--- config.mk ---
export PLATFORM = ihp-sg13g2
export DESIGN_NAME = irq_timer_port
export DESIGN_NICKNAME = d
export VERILOG_FILES = /design/src/rtl/irq_timer_port.sv
export SDC_FILE = /design/constraint.sdc
export NUM_CORES = 1
export LEC_CHECK = 0
export BUFFER_PORTS_ARGS = -buffer_cell sg13g2_buf_2
export CAP_MARGIN = 10
export CORE_AREA = 18 18 115 142
export CTS_CLUSTER_SIZE = 7
export DETAILED_ROUTE_END_ITERATION = 10
export DIE_AREA = 0 0 133 160
export PLACE_DENSITY = 0.75
export SLEW_MARGIN = 0
export SYNTH_ARGS = -nofsm -noshare
export SYNTH_HDL_FRONTEND = slang
export SYNTH_SLANG_ARGS = --single-unit
--- constraint.sdc ---
create_clock -name clk -period 1.5 [get_ports clk]
set_input_delay 0.075 -clock clk [delete_from_list [all_inputs] [get_ports clk]]
set_output_delay 0.075 -clock clk [all_outputs]
set_load 0.02 [all_outputs]
--- src/rtl/irq_timer_port.sv ---
// Bus-mapped interrupt timer: 16-bit prescaled down-counter driving irq, a
// software-triggered nmi pulse, and a wait-state FSM that paces every access.
module irq_timer_port #(
    parameter int PRESCALE    = 16,
    parameter int WAIT_STATES = 1,
    parameter int NMI_WIDTH   = 4
) (
    input  logic       clk,
    input  logic       reset,
    input  logic       cs,
    input  logic [2:0] addr,
    input  logic       write,
    input  logic [7:0] data_i,
    output logic [7:0] data_o,
    output logic       ready,
    output logic       irq,
    output logic       nmi,
    output logic [1:0] fsm_state
);
    localparam int PW = (PRESCALE > 1) ? $clog2(PRESCALE) : 1;
    localparam int NW = $clog2(NMI_WIDTH + 1);
    localparam logic [PW-1:0] PRE_LAST = PW'(PRESCALE - 1);
    localparam logic [NW-1:0] NMI_LOAD = NW'(NMI_WIDTH);
    localparam logic [3:0]    WS_LOAD  = 4'((WAIT_STATES > 0) ? WAIT_STATES - 1 : 0);

    typedef enum logic [1:0] {
        S_IDLE = 2'd0,
        S_WAIT = 2'd1,
        S_DONE = 2'd2
    } ws_state_t;

    ws_state_t     state, state_nxt;
    logic [3:0]    ws_cnt, ws_cnt_nxt;

    logic          tmr_en, irq_en, oneshot, pending;
    logic [15:0]   reload, counter;
    logic [PW-1:0] prescaler;
    logic [7:0]    cnt_hi_snap;
    logic [NW-1:0] nmi_cnt;

    logic commit, wr, wr_ctrl, wr_status, wr_rld_lo, wr_rld_hi;
    logic snap, tick, underflow, clr_pending;

    // Handshake: an access completes in any cycle where cs & ready; ready is
    // held high whenever cs is low or the block is in reset (reset is active-low).
    always_ff @(posedge clk or negedge reset) begin
        if (!reset) begin
            state  <= S_IDLE;
            ws_cnt <= 4'd0;
        end else begin
            state  <= state_nxt;
            ws_cnt <= ws_cnt_nxt;
        end
    end

    always_comb begin
        state_nxt  = state;
        ws_cnt_nxt = ws_cnt;
        ready      = 1'b1;
        case (state)
            S_IDLE: begin
                if (cs && (WAIT_STATES > 0)) begin
                    ready      = 1'b0;
                    ws_cnt_nxt = WS_LOAD;
                    state_nxt  = (WS_LOAD == 4'd0) ? S_DONE : S_WAIT;
                end
            end
            S_WAIT: begin
                if (!cs) begin
                    state_nxt = S_IDLE;
                end else begin
                    ready      = 1'b0;
                    ws_cnt_nxt = ws_cnt - 4'd1;
                    if (ws_cnt == 4'd1) state_nxt = S_DONE;
                end
            end
            S_DONE:  state_nxt = S_IDLE;
            default: state_nxt = S_IDLE;
        endcase
        if (!reset) ready = 1'b1;
    end

    assign fsm_state   = state;

    assign commit      = cs & ready;
    assign wr          = commit & write;
    assign wr_ctrl     = wr & (addr == 3'd0);
    assign wr_status   = wr & (addr == 3'd1);
    assign wr_rld_lo   = wr & (addr == 3'd2);
    assign wr_rld_hi   = wr & (addr == 3'd3);
    assign snap        = commit & ~write & (addr == 3'd4);
    assign tick        = tmr_en & (prescaler == PRE_LAST);
    assign clr_pending = wr_status & data_i[0];
    // A RELOAD_HI write on the tick edge replaces the underflow entirely.
    assign underflow   = tick & (counter == 16'd0) & ~wr_rld_hi;

    always_ff @(posedge clk or negedge reset) begin
        if (!reset) begin
            tmr_en      <= 1'b0;
            irq_en      <= 1'b0;
            oneshot     <= 1'b0;
            pending     <= 1'b0;
            reload      <= 16'hFFFF;
            counter     <= 16'hFFFF;
            prescaler   <= '0;
            cnt_hi_snap <= 8'h00;
            nmi_cnt     <= '0;
        end else begin
            if (wr_ctrl) begin
                tmr_en  <= data_i[0];
                irq_en  <= data_i[1];
                oneshot <= data_i[2];
            end else if (underflow && oneshot) begin
                tmr_en  <= 1'b0;
            end

            pending <= underflow | (pending & ~clr_pending);

            if (wr_rld_lo) reload[7:0]  <= data_i;
            if (wr_rld_hi) reload[15:8] <= data_i;

            if (wr_rld_hi)
                counter <= {data_i, reload[7:0]};
            else if (tick)
                counter <= (counter == 16'd0) ? reload : counter - 16'd1;

            if (wr_rld_hi || !tmr_en || tick)
                prescaler <= '0;
            else
                prescaler <= prescaler + PW'(1);

            if (snap) cnt_hi_snap <= counter[15:8];

            if (wr_ctrl && data_i[7])
                nmi_cnt <= NMI_LOAD;
            else if (nmi_cnt != '0)
                nmi_cnt <= nmi_cnt - NW'(1);
        end
    end

    assign irq = pending & irq_en;
    assign nmi = (nmi_cnt != '0);

    always_comb begin
        data_o = 8'h00;
        if (cs) begin
            case (addr)
                3'd0:    data_o = {5'b0, oneshot, irq_en, tmr_en};
                3'd1:    data_o = {6'b0, nmi, pending};
                3'd2:    data_o = reload[7:0];
                3'd3:    data_o = reload[15:8];
                3'd4:    data_o = counter[7:0];
                3'd5:    data_o = cnt_hi_snap;
                default: data_o = 8'h00;
            endcase
        end
    end

endmodule

==> run summary, run 1 <==
Logic pwr share: 15.6%
WL per Instance: 26.0 um
HP Class: primary input to register
Slew Viols, Final: 0
VDD IR max: 0.00647 V
Setup crit start kind: register
Vias/cell: 6.74
vias in the first global route: 2615
Worst EP required: 1.60 ns
H-Tree Depth: 3
share of layout cells above drive strength 1: 10.3%
highest routed metal layer: Metal5
final worst slack: 0.139 ns
DPL Wire Length: 8150 um
Mapped Cells: 341
synth unique cells: 30
GRT Residual Overflow: 0
area of the core: 11700 sq um
Area Overhead vs Synth: 11.2%
DR vias: 2697
post-synthesis simple-gate area fraction: 22.7%
clk_skew: 0.00741 ns
Worst-Margin Slew: 0.275 ns
status: completed
Well Taps: 0
Crit Path Max Fanout: 8
Iter 0 DRT Violations: 195
max_cap viols: 0
xor and xnor area share after synthesis: 1.40%
Int Power: 2.72 mW
first-pass GRT wire length: 16600 um
ys flop type: dfrbpq_1
area of the multi-input gates: 2300 sq um
r2r startpoint: counter[5]
YS warnings: 1
nets@finish: 413
Synth top area share: 49.3%
crit end category: register
Mapped Nets: 356
Detailed Routing Iterations Pass 1: 4
FF/Latch Area: 2550 sq um
HP Start: data_i[2]
max-fanout violation count: 0
count leader, synth: dfrbpq_1
crit path kind: register to register
fillers: 702
Yosys reg bits: 52
GRT Total Usage: 6.92%
top cells by area, synth: dfrbpq_1, o21ai_1, nand2_1
PostCTS Resize Cnt: 0
Tmin final: 1.36 ns
Sequential Power Share: 69.2%
Placer Congestion: 0.474
Ports: 28
Place WS: 0.163 ns
TritonCTS Buffers: 9
Initial Util: 44.3%
CTS tree: done
slew margin rel.: 89.0%
RSZ-0062 raised after global routing: no
DRC: 0
largest family of logic cells by synthesized area: simple AND/OR/NAND/NOR gates
Worst EP arrival: 1.47 ns
Clk network pwr share: 15.2%
WL final: 10400 um
Mapped Area: 5170 sq um
Metal2 wire length: 5630 um
Pwr Density: 607 nW/um^2
post-route clock period utilization: 90.7%
Max clock buf depth: 2
routed wl Metal4: 756 um
die area: 21300 sq um
maximum number of pins on one net before global-route repair: 9
switching share of power: 22.0%
register clock-pin slew on the reported worst setup and hold paths: 0.05 ns
I/O Buffers: 26
sequential share of the synthesized area: 49.3%
Avg Synthesized Cell Area: 15.2 sq um
CTS root buffer: buf_4
Post-synth top cells: dfrbpq_1, o21ai_1, nand2_1
Fin Setup TNS: 0 ns
Rows: 32
Clock Latency Late Sink: 0.23 ns
final setup fails: 0
compound-gate portion of the synthesized area: 19.6%
Routed Antenna Nets: 0
max frequency: 0.735 GHz
top cell type by total area after synthesis: dfrbpq_1
sw power: 0.766 mW
crit path from: counter[5]
Die X: 133 um
mux cell area share after synthesis: 0.702%
WL Metal3: 3960 um
clk sink count: 52
Pleak: 394 nW
Final Hold Vio Count: 0
Die Y-Extent: 160 um
initial antenna violation count: 0
antenna fix cells: 0
## placed cells by master (no fill, tap or decap), types with 2 or more instances in the layout
cell,count
a21o_1,8
a21oi_1,19
a221oi_1,7
a22oi_1,18
and2_1,19
and3_1,4
and4_1,5
buf_1,32
buf_2,30
buf_4,9
dfrbpq_1,52
dlygate4sd3_1,6
inv_1,30
mux2_1,2
nand2_1,38
nand2b_1,10
nand3_1,8
nand3b_1,2
nand4_1,11
nor2_1,24
nor2b_1,3
o21ai_1,49
or2_1,2
or3_1,2
xnor2_1,3
xor2_1,2
## cell families (layout without fill, tap and decap cells)
kind of cell,count (synthesis),in the layout
XOR/XNOR,5,5
AND/OR/NAND/NOR,132,132
other,1,1
multiplexers,2,2
AO/OA/AOI/OAI,101,101
flip-flops,52,52
buffers and inverters,48,107
## stage by stage
step                      area [sq um]  hold slack (ns)  total power [mW]  instances  util [%]
final                             5750           0.0235              3.49        400      49.3
after global routing              5750          0.00120              3.65        400      49.3
after CTS                         5720          0.00799              3.50        398      49.0
after detailed placement          5490            0.231              2.97        380      47.0
after global placement            5490            0.226              2.95        380      47.0
after floorplan                   5170            0.147              2.76        341         -
## critical path, cell delays in order (launching register included)
cell and delay [ns]:
dfrbpq_1 0.23, nand3_1 0.21, nor3_2 0.26, and2_1 0.28, nand4_1 0.18, nand4_1 0.08
## area by class of cell
type | instances | share of cell area, %
clock buffers | 9 | 2.27
tie cells | 1 | 0.126
multi-input cells | 240 | 40.0
flip-flops and latches | 52 | 44.3
repair buffers | 68 | 10.5
clock inverters | 4 | 0.379
inverters | 26 | 2.46
## power groups by stage
| stage | clock, mW | combinational [mW] | sequential [mW] |
|---|---|---|---|
| global placement | 0 | 0.525 | 2.42 |
| CTS | 0.550 | 0.543 | 2.41 |
| detailed placement | 0 | 0.531 | 2.44 |
| finish | 0.532 | 0.543 | 2.41 |
| floorplan | 0 | 0.367 | 2.39 |
| global route | 0.599 | 0.609 | 2.44 |
## what timing repair did
item,CTS,global route
endpoints found under the hold margin,5,1
setup buffers,0,1
hold buffers,5,1
setup endpoints to repair,0,4
## registers in the layout (all words and copies together) (netlist names)
signal	flops
prescaler	4
reload	16
cnt_hi_snap	8
oneshot	1
irq_en	1
nmi_cnt	3
counter	16
fsm_state	1
pending	1
tmr_en	1
## layer usage
| layer | vias to the layer above | GRT usage, % |
|---|---|---|
| Metal5 | - | 0 |
| Metal4 | 3 | 0.109 |
| Metal3 | 103 | 8.86 |
| Metal2 | 1255 | 20.1 |
| Metal1 | 1336 | - |
## final timing paths
kind,to,slack [ns],depth (start not counted)
max,counter[13],0.14,5
min,reload[2],0.02,2
max reg2reg,counter[13],0.14,5
min reg2reg,fsm_state[1],0.28,1
max in group asynchronous,reload[12],0.71,4
min in group asynchronous,oneshot,0.23,2
(Power assumes the default switching activity.)
==> inputs of run 2 (changes only) <==
--- a/config.mk
+++ b/config.mk
@@ -11,7 +11,7 @@
 export CTS_CLUSTER_SIZE = 7
 export DETAILED_ROUTE_END_ITERATION = 10
 export DIE_AREA = 0 0 133 160
-export PLACE_DENSITY = 0.75
+export PLACE_DENSITY_LB_ADDON = 0.15
 export SLEW_MARGIN = 0
 export SYNTH_ARGS = -nofsm -noshare
 export SYNTH_HDL_FRONTEND = slang
==> run 2 against run 1 <==
Effect of this change:
- via count down 0.19%
- clock power rose by 2%
- utilization increased by 0.81 points
- worst hold slack better by 0.040 ns
- combinational power rose by 3.9%
- clock skew is essentially flat
- non-clock buffer count rose by 9
- cell area grew 1.6%
- largest cell class unchanged
- largest power group unchanged
- highest routed layer unchanged
==> run summary, run 2 (synthesized netlist as in run 1, its figures left out) <==
Well Taps: 0
Vias/cell: 6.58
Tmin final: 1.38 ns
PostCTS Resize Cnt: 0
VDD IR max: 0.00557 V
CP top delay family: simple AND/OR/NAND/NOR gates
GRT Total Usage: 7.41%
maximum number of pins on one net before global-route repair: 9
final setup fails: 0
commonest cells after routing, fill and taps aside: dfrbpq_1, o21ai_1, nand2_1
Placer Congestion: 0.466
Fin Setup TNS: 0 ns
RSZ-0062 raised after global routing: no
Ports: 28
crit path kind: register to register
Detailed Routing Iterations Pass 1: 4
post-route clock period utilization: 92.0%
CTS tree: done
Buf+Inv Stages, Crit Path: 2
r2r startpoint: fsm_state[1]
Crit Path Max Fanout: 8
vias in the first global route: 2690
status: completed
Die Y-Extent: 160 um
nets@finish: 422
Pwr Density: 602 nW/um^2
Iter 0 DRT Violations: 201
area of the core: 11700 sq um
Finished Layout Cells: 409
crit-path max cell delay: 0.37 ns
worst-path cell with the longest stage delay: nand4_1
clk sink count: 52
crit path from: fsm_state[1]
WL per Instance: 26.7 um
Pleak: 386 nW
cells along the critical path: nand2b_1 -> nand4_1 -> buf_2 -> buf_1 -> nand4_1 -> nand4_1
R2R setup slack: 0.12 ns
Routed Antenna Nets: 0
Final Hold Vio Count: 0
clk_skew: 0.00790 ns
Reg2Reg Capture Point: counter[13]
max-fanout violation count: 0
Die X: 133 um
TritonCTS Buffers: 9
GRT Residual Overflow: 0
die area: 21300 sq um
antenna fix cells: 0
initial antenna violation count: 0
first-pass GRT wire length: 17500 um
I/O Buffers: 26
Max clock buf depth: 2
Worst R2R Path Depth: 6
slew margin rel.: 84.1%
DPL Wire Length: 8480 um
cell mode on critical path: nand4_1
max_cap viols: 0
Worst EP required: 1.61 ns
DR vias: 2692
register clock-pin slew on the reported worst setup and hold paths: 0.05 ns
Largest regs: counter: 16 flops, reload: 16 flops, cnt_hi_snap: 8 flops
Worst-Margin Slew: 0.399 ns
Rows: 32
WL final: 10900 um
max frequency: 0.724 GHz
Area Overhead vs Synth: 13.0%
crit end category: register
Worst path depth: 6
DP Cell Count: 386
share of layout cells above drive strength 1: 10.3%
most common cell after layout, fill and taps aside: dfrbpq_1
Clock Latency Late Sink: 0.24 ns
H-Tree Depth: 3
Worst EP arrival: 1.49 ns
Slew Viols, Final: 0
Initial Util: 44.3%
HP Class: primary input to async pin
CP Capture Point: counter[13]
DRC: 0
Setup crit start kind: register
CTS root buffer: buf_4
[run 2: cell types whose count changed in the layout (fill, tap and decap cells not counted), sizes merged]
cell,previous run,this run
buf,71,77
dlygate4sd3,6,9
[run 2: how the worst min path moves through the flow]
stage	from	end	slack, ns	cells after the start
6_report	reset	cnt_hi_snap[6]	0.06	1
3_3_place_gp	data_i[6]	reload[6]	0.23	2
5_1_grt	reset	cnt_hi_snap[6]	0.05	1
4_1_cts	data_i[1]	reload[1]	0.002	2
3_5_place_dp	data_i[6]	reload[6]	0.23	2
2_1_floorplan	data_i[4]	reload[12]	0.15	1
[run 2: power breakdown]
group          switching (mW)  internal [mW]
Sequential              0.151           2.26
Combinational           0.319          0.245
Clock                   0.315          0.230
Total                   0.785           2.73
[run 2: area by class of cell]
cell class / instances / area (sq um)
fillers: 711 / 5830
flip-flops and latches: 52 / 2550
clock inverters: 4 / 21.8
tie cells: 1 / 7.26
multi-input cells: 240 / 2300
repair buffers: 77 / 697
inverters: 26 / 142
clock buffers: 9 / 131
[run 2: what timing repair did]
action,CTS,global route
endpoints found under the setup margin,0,4
endpoints found under the hold margin,7,3
setup buffers,0,1
hold buffers,6,3
[run 2: per-layer routing]
metal | wire, um | part of all wire, % | track usage [%] | vias to the layer above
Metal3 | 4440 | 41 | 10.7 | 64
Metal2 | 5950 | 54 | 20.0 | 1270
Metal4 | 510 | 4.7 | 0.0657 | 2
Metal1 | - | - | - | 1356
Metal5 | 22 | 0.20 | 0 | -
[run 2: metrics by stage]
step | instance area, sq um | total power, mW | hold slack (ns) | utilization, % | worst slack [ns]
final | 5840 | 3.52 | 0.0634 | 50.1 | 0.119
after global routing | 5840 | 3.68 | 0.0479 | 50.1 | 0.0128
after CTS | 5790 | 3.52 | 0.00189 | 49.6 | 0.114
after detailed placement | 5540 | 2.98 | 0.232 | 47.4 | 0.125
after global placement | 5540 | 2.98 | 0.227 | 47.4 | 0.120
after floorplan | 5170 | 2.76 | 0.147 | - | 0.200
==> inputs of run 3 (changes only) <==
--- a/config.mk
+++ b/config.mk
@@ -11,7 +11,9 @@
 export CTS_CLUSTER_SIZE = 7
 export DETAILED_ROUTE_END_ITERATION = 10
 export DIE_AREA = 0 0 133 160
+export MAX_ROUTING_LAYER = Metal4
 export PLACE_DENSITY_LB_ADDON = 0.15
+export REMOVE_ABC_BUFFERS = 1
 export SLEW_MARGIN = 0
 export SYNTH_ARGS = -nofsm -noshare
 export SYNTH_HDL_FRONTEND = slang
==> run 3 against run 2 <==
Effect of this change:
- clock power decreased by 2%
- critical endpoint is now tmr_en
- routed wire length increased by 0.62%
- critical path type unchanged
- fmax increased by 0.46%
- sequential share of layout area increased by 0.33 points
- cell area decreased by 0.75%
- die area unchanged
- highest routed layer is now Metal4
- count of clock-buffer cells in the layout unchanged
- clock skew decreased by 0.0028 ns
- critical path depth decreased by 1
- via count decreased by 2.6%
- register-to-register slack about the same
- final cell count decreased by 0.73%
==> run summary, run 3 (synthesized netlist as in run 1, its figures left out) <==
WL per Instance: 27.1 um
Routed Antenna Nets: 0
maximum number of pins on one net before global-route repair: 9
max-fanout violation count: 0
crit-path max cell delay: 0.28 ns
cell area after layout: 5800 sq um
vias in the first global route: 2672
max_cap viols: 0
WL final: 11000 um
die area: 21300 sq um
Setup crit start kind: register
status: completed
Metal2 wire length: 6070 um
Reg2Reg Capture Point: tmr_en
worst-path cell with the longest stage delay: nor3_2
Die X: 133 um
slew margin rel.: 87.4%
Worst-Margin Slew: 0.316 ns
CTS tree: done
Finished Layout Cells: 406
HP Start: data_i[0]
register clock-pin slew on the reported worst setup and hold paths: 0.05 ns
Worst R2R Path Depth: 5
Iter 0 DRT Violations: 187
GRT Residual Overflow: 0
cells along the critical path: nand4_1 -> nor3_2 -> and2_1 -> and4_1 -> o21ai_1
WL Metal3: 4530 um
initial antenna violation count: 0
R2R setup slack: 0.13 ns
Final Hold Vio Count: 0
Worst EP required: 1.62 ns
RSZ-0062 raised after global routing: no
HP Class: primary input to register
Ports: 28
Tmin final: 1.37 ns
Die Y-Extent: 160 um
I/O Buffers: 26
Hold Path Sink: reload[0]
commonest cells after routing, fill and taps aside: dfrbpq_1, o21ai_1, nand2_1, buf_1, inv_1
max frequency: 0.728 GHz
nets@finish: 419
Max clock buf depth: 2
Pwr Total: 3.49 mW
Placed Area: 5530 sq um
Crit Path Max Fanout: 8
Pleak: 389 nW
Detailed Routing Iterations Pass 1: 4
PostCTS Resize Cnt: 0
clk_skew: 0.00512 ns
crit end category: register
area of the core: 11700 sq um
final worst slack: 0.126 ns
Pwr Density: 602 nW/um^2
post-route clock period utilization: 91.6%
r2r startpoint: counter[0]
share of layout cells above drive strength 1: 9.85%
DPL Wire Length: 8620 um
H-Tree Depth: 3
clk sink count: 52
Largest regs: counter: 16 flops, reload: 16 flops, cnt_hi_snap: 8 flops
Initial Util: 44.3%
CTS Hold Bufs: 7
final setup fails: 0
Rows: 32
Vias/cell: 6.46
Well Taps: 0
Worst EP arrival: 1.49 ns
routed wl Metal4: 405 um
Hold Slack: 0.0260 ns
# Post-CTS Setup Buffers: 0
Cells on Worst Hold Path: 2
TritonCTS Buffers: 9
GRT Total Usage: 10.3%
antenna fix cells: 0
DP Cell Count: 386
Area Overhead vs Synth: 12.1%
most common cell after layout, fill and taps aside: dfrbpq_1
first-pass GRT wire length: 17400 um
Slew Viols, Final: 0
VDD IR max: 0.00862 V
CTS root buffer: buf_4
Place WS: 0.146 ns
DRC: 0
DR vias: 2623
Placer Congestion: 0.569
Clock Latency Late Sink: 0.24 ns
crit path kind: register to register
## run 3: per-layer routing
layer / GRT usage (%) / share of wire (%) / up-vias
Metal1: - / - / 1349
Metal2: 20.1 / 55 / 1212
Metal3: 10.6 / 41 / 62
Metal4: 0 / 3.7 / 0
Metal5: - / 0 / -
## run 3: critical path: cells and delay by family (launching register included)
| family | cells | cell delay, ns |
|---|---|---|
| AO/OA/AOI/OAI | 1 | 0.07 |
| flip-flops | 1 | 0.25 |
| AND/OR/NAND/NOR | 4 | 0.94 |
## run 3: how the worst max path moves through the flow
stage / start / endpoint / slack [ns] / cells past startpoint
global route: counter[0] / tmr_en / 0.04 / 5
CTS: counter[0] / tmr_en / 0.14 / 5
floorplan: addr[1] / counter[1] / -0.19 / 4
finish: counter[0] / tmr_en / 0.13 / 5
global placement: addr[1] / counter[10] / 0.17 / 7
detailed placement: counter[0] / tmr_en / 0.15 / 5
## run 3: final cells by class
type | instances | area [sq um]
fill | 715 | 5870
clock buffer | 9 | 131
sequential | 52 | 2550
multi-input combinational | 240 | 2300
tie | 1 | 7.26
clock inverter | 4 | 21.8
inverter | 26 | 142
timing repair buffer | 74 | 653
## run 3: stage by stage
stage | setup TNS [ns] | utilization [%]
2_1_floorplan | -1.49 | -
3_3_place_gp | 0 | 47.4
3_5_place_dp | 0 | 47.4
4_1_cts | 0 | 49.7
5_1_grt | 0 | 49.7
6_report | 0 | 49.7
## run 3: where the power goes
group	total (mW)	switching [mW]	internal (mW)
registers	2.41	0.150	2.26
clock network	0.535	0.305	0.229
logic	0.550	0.311	0.239
total	3.49	0.766	2.73
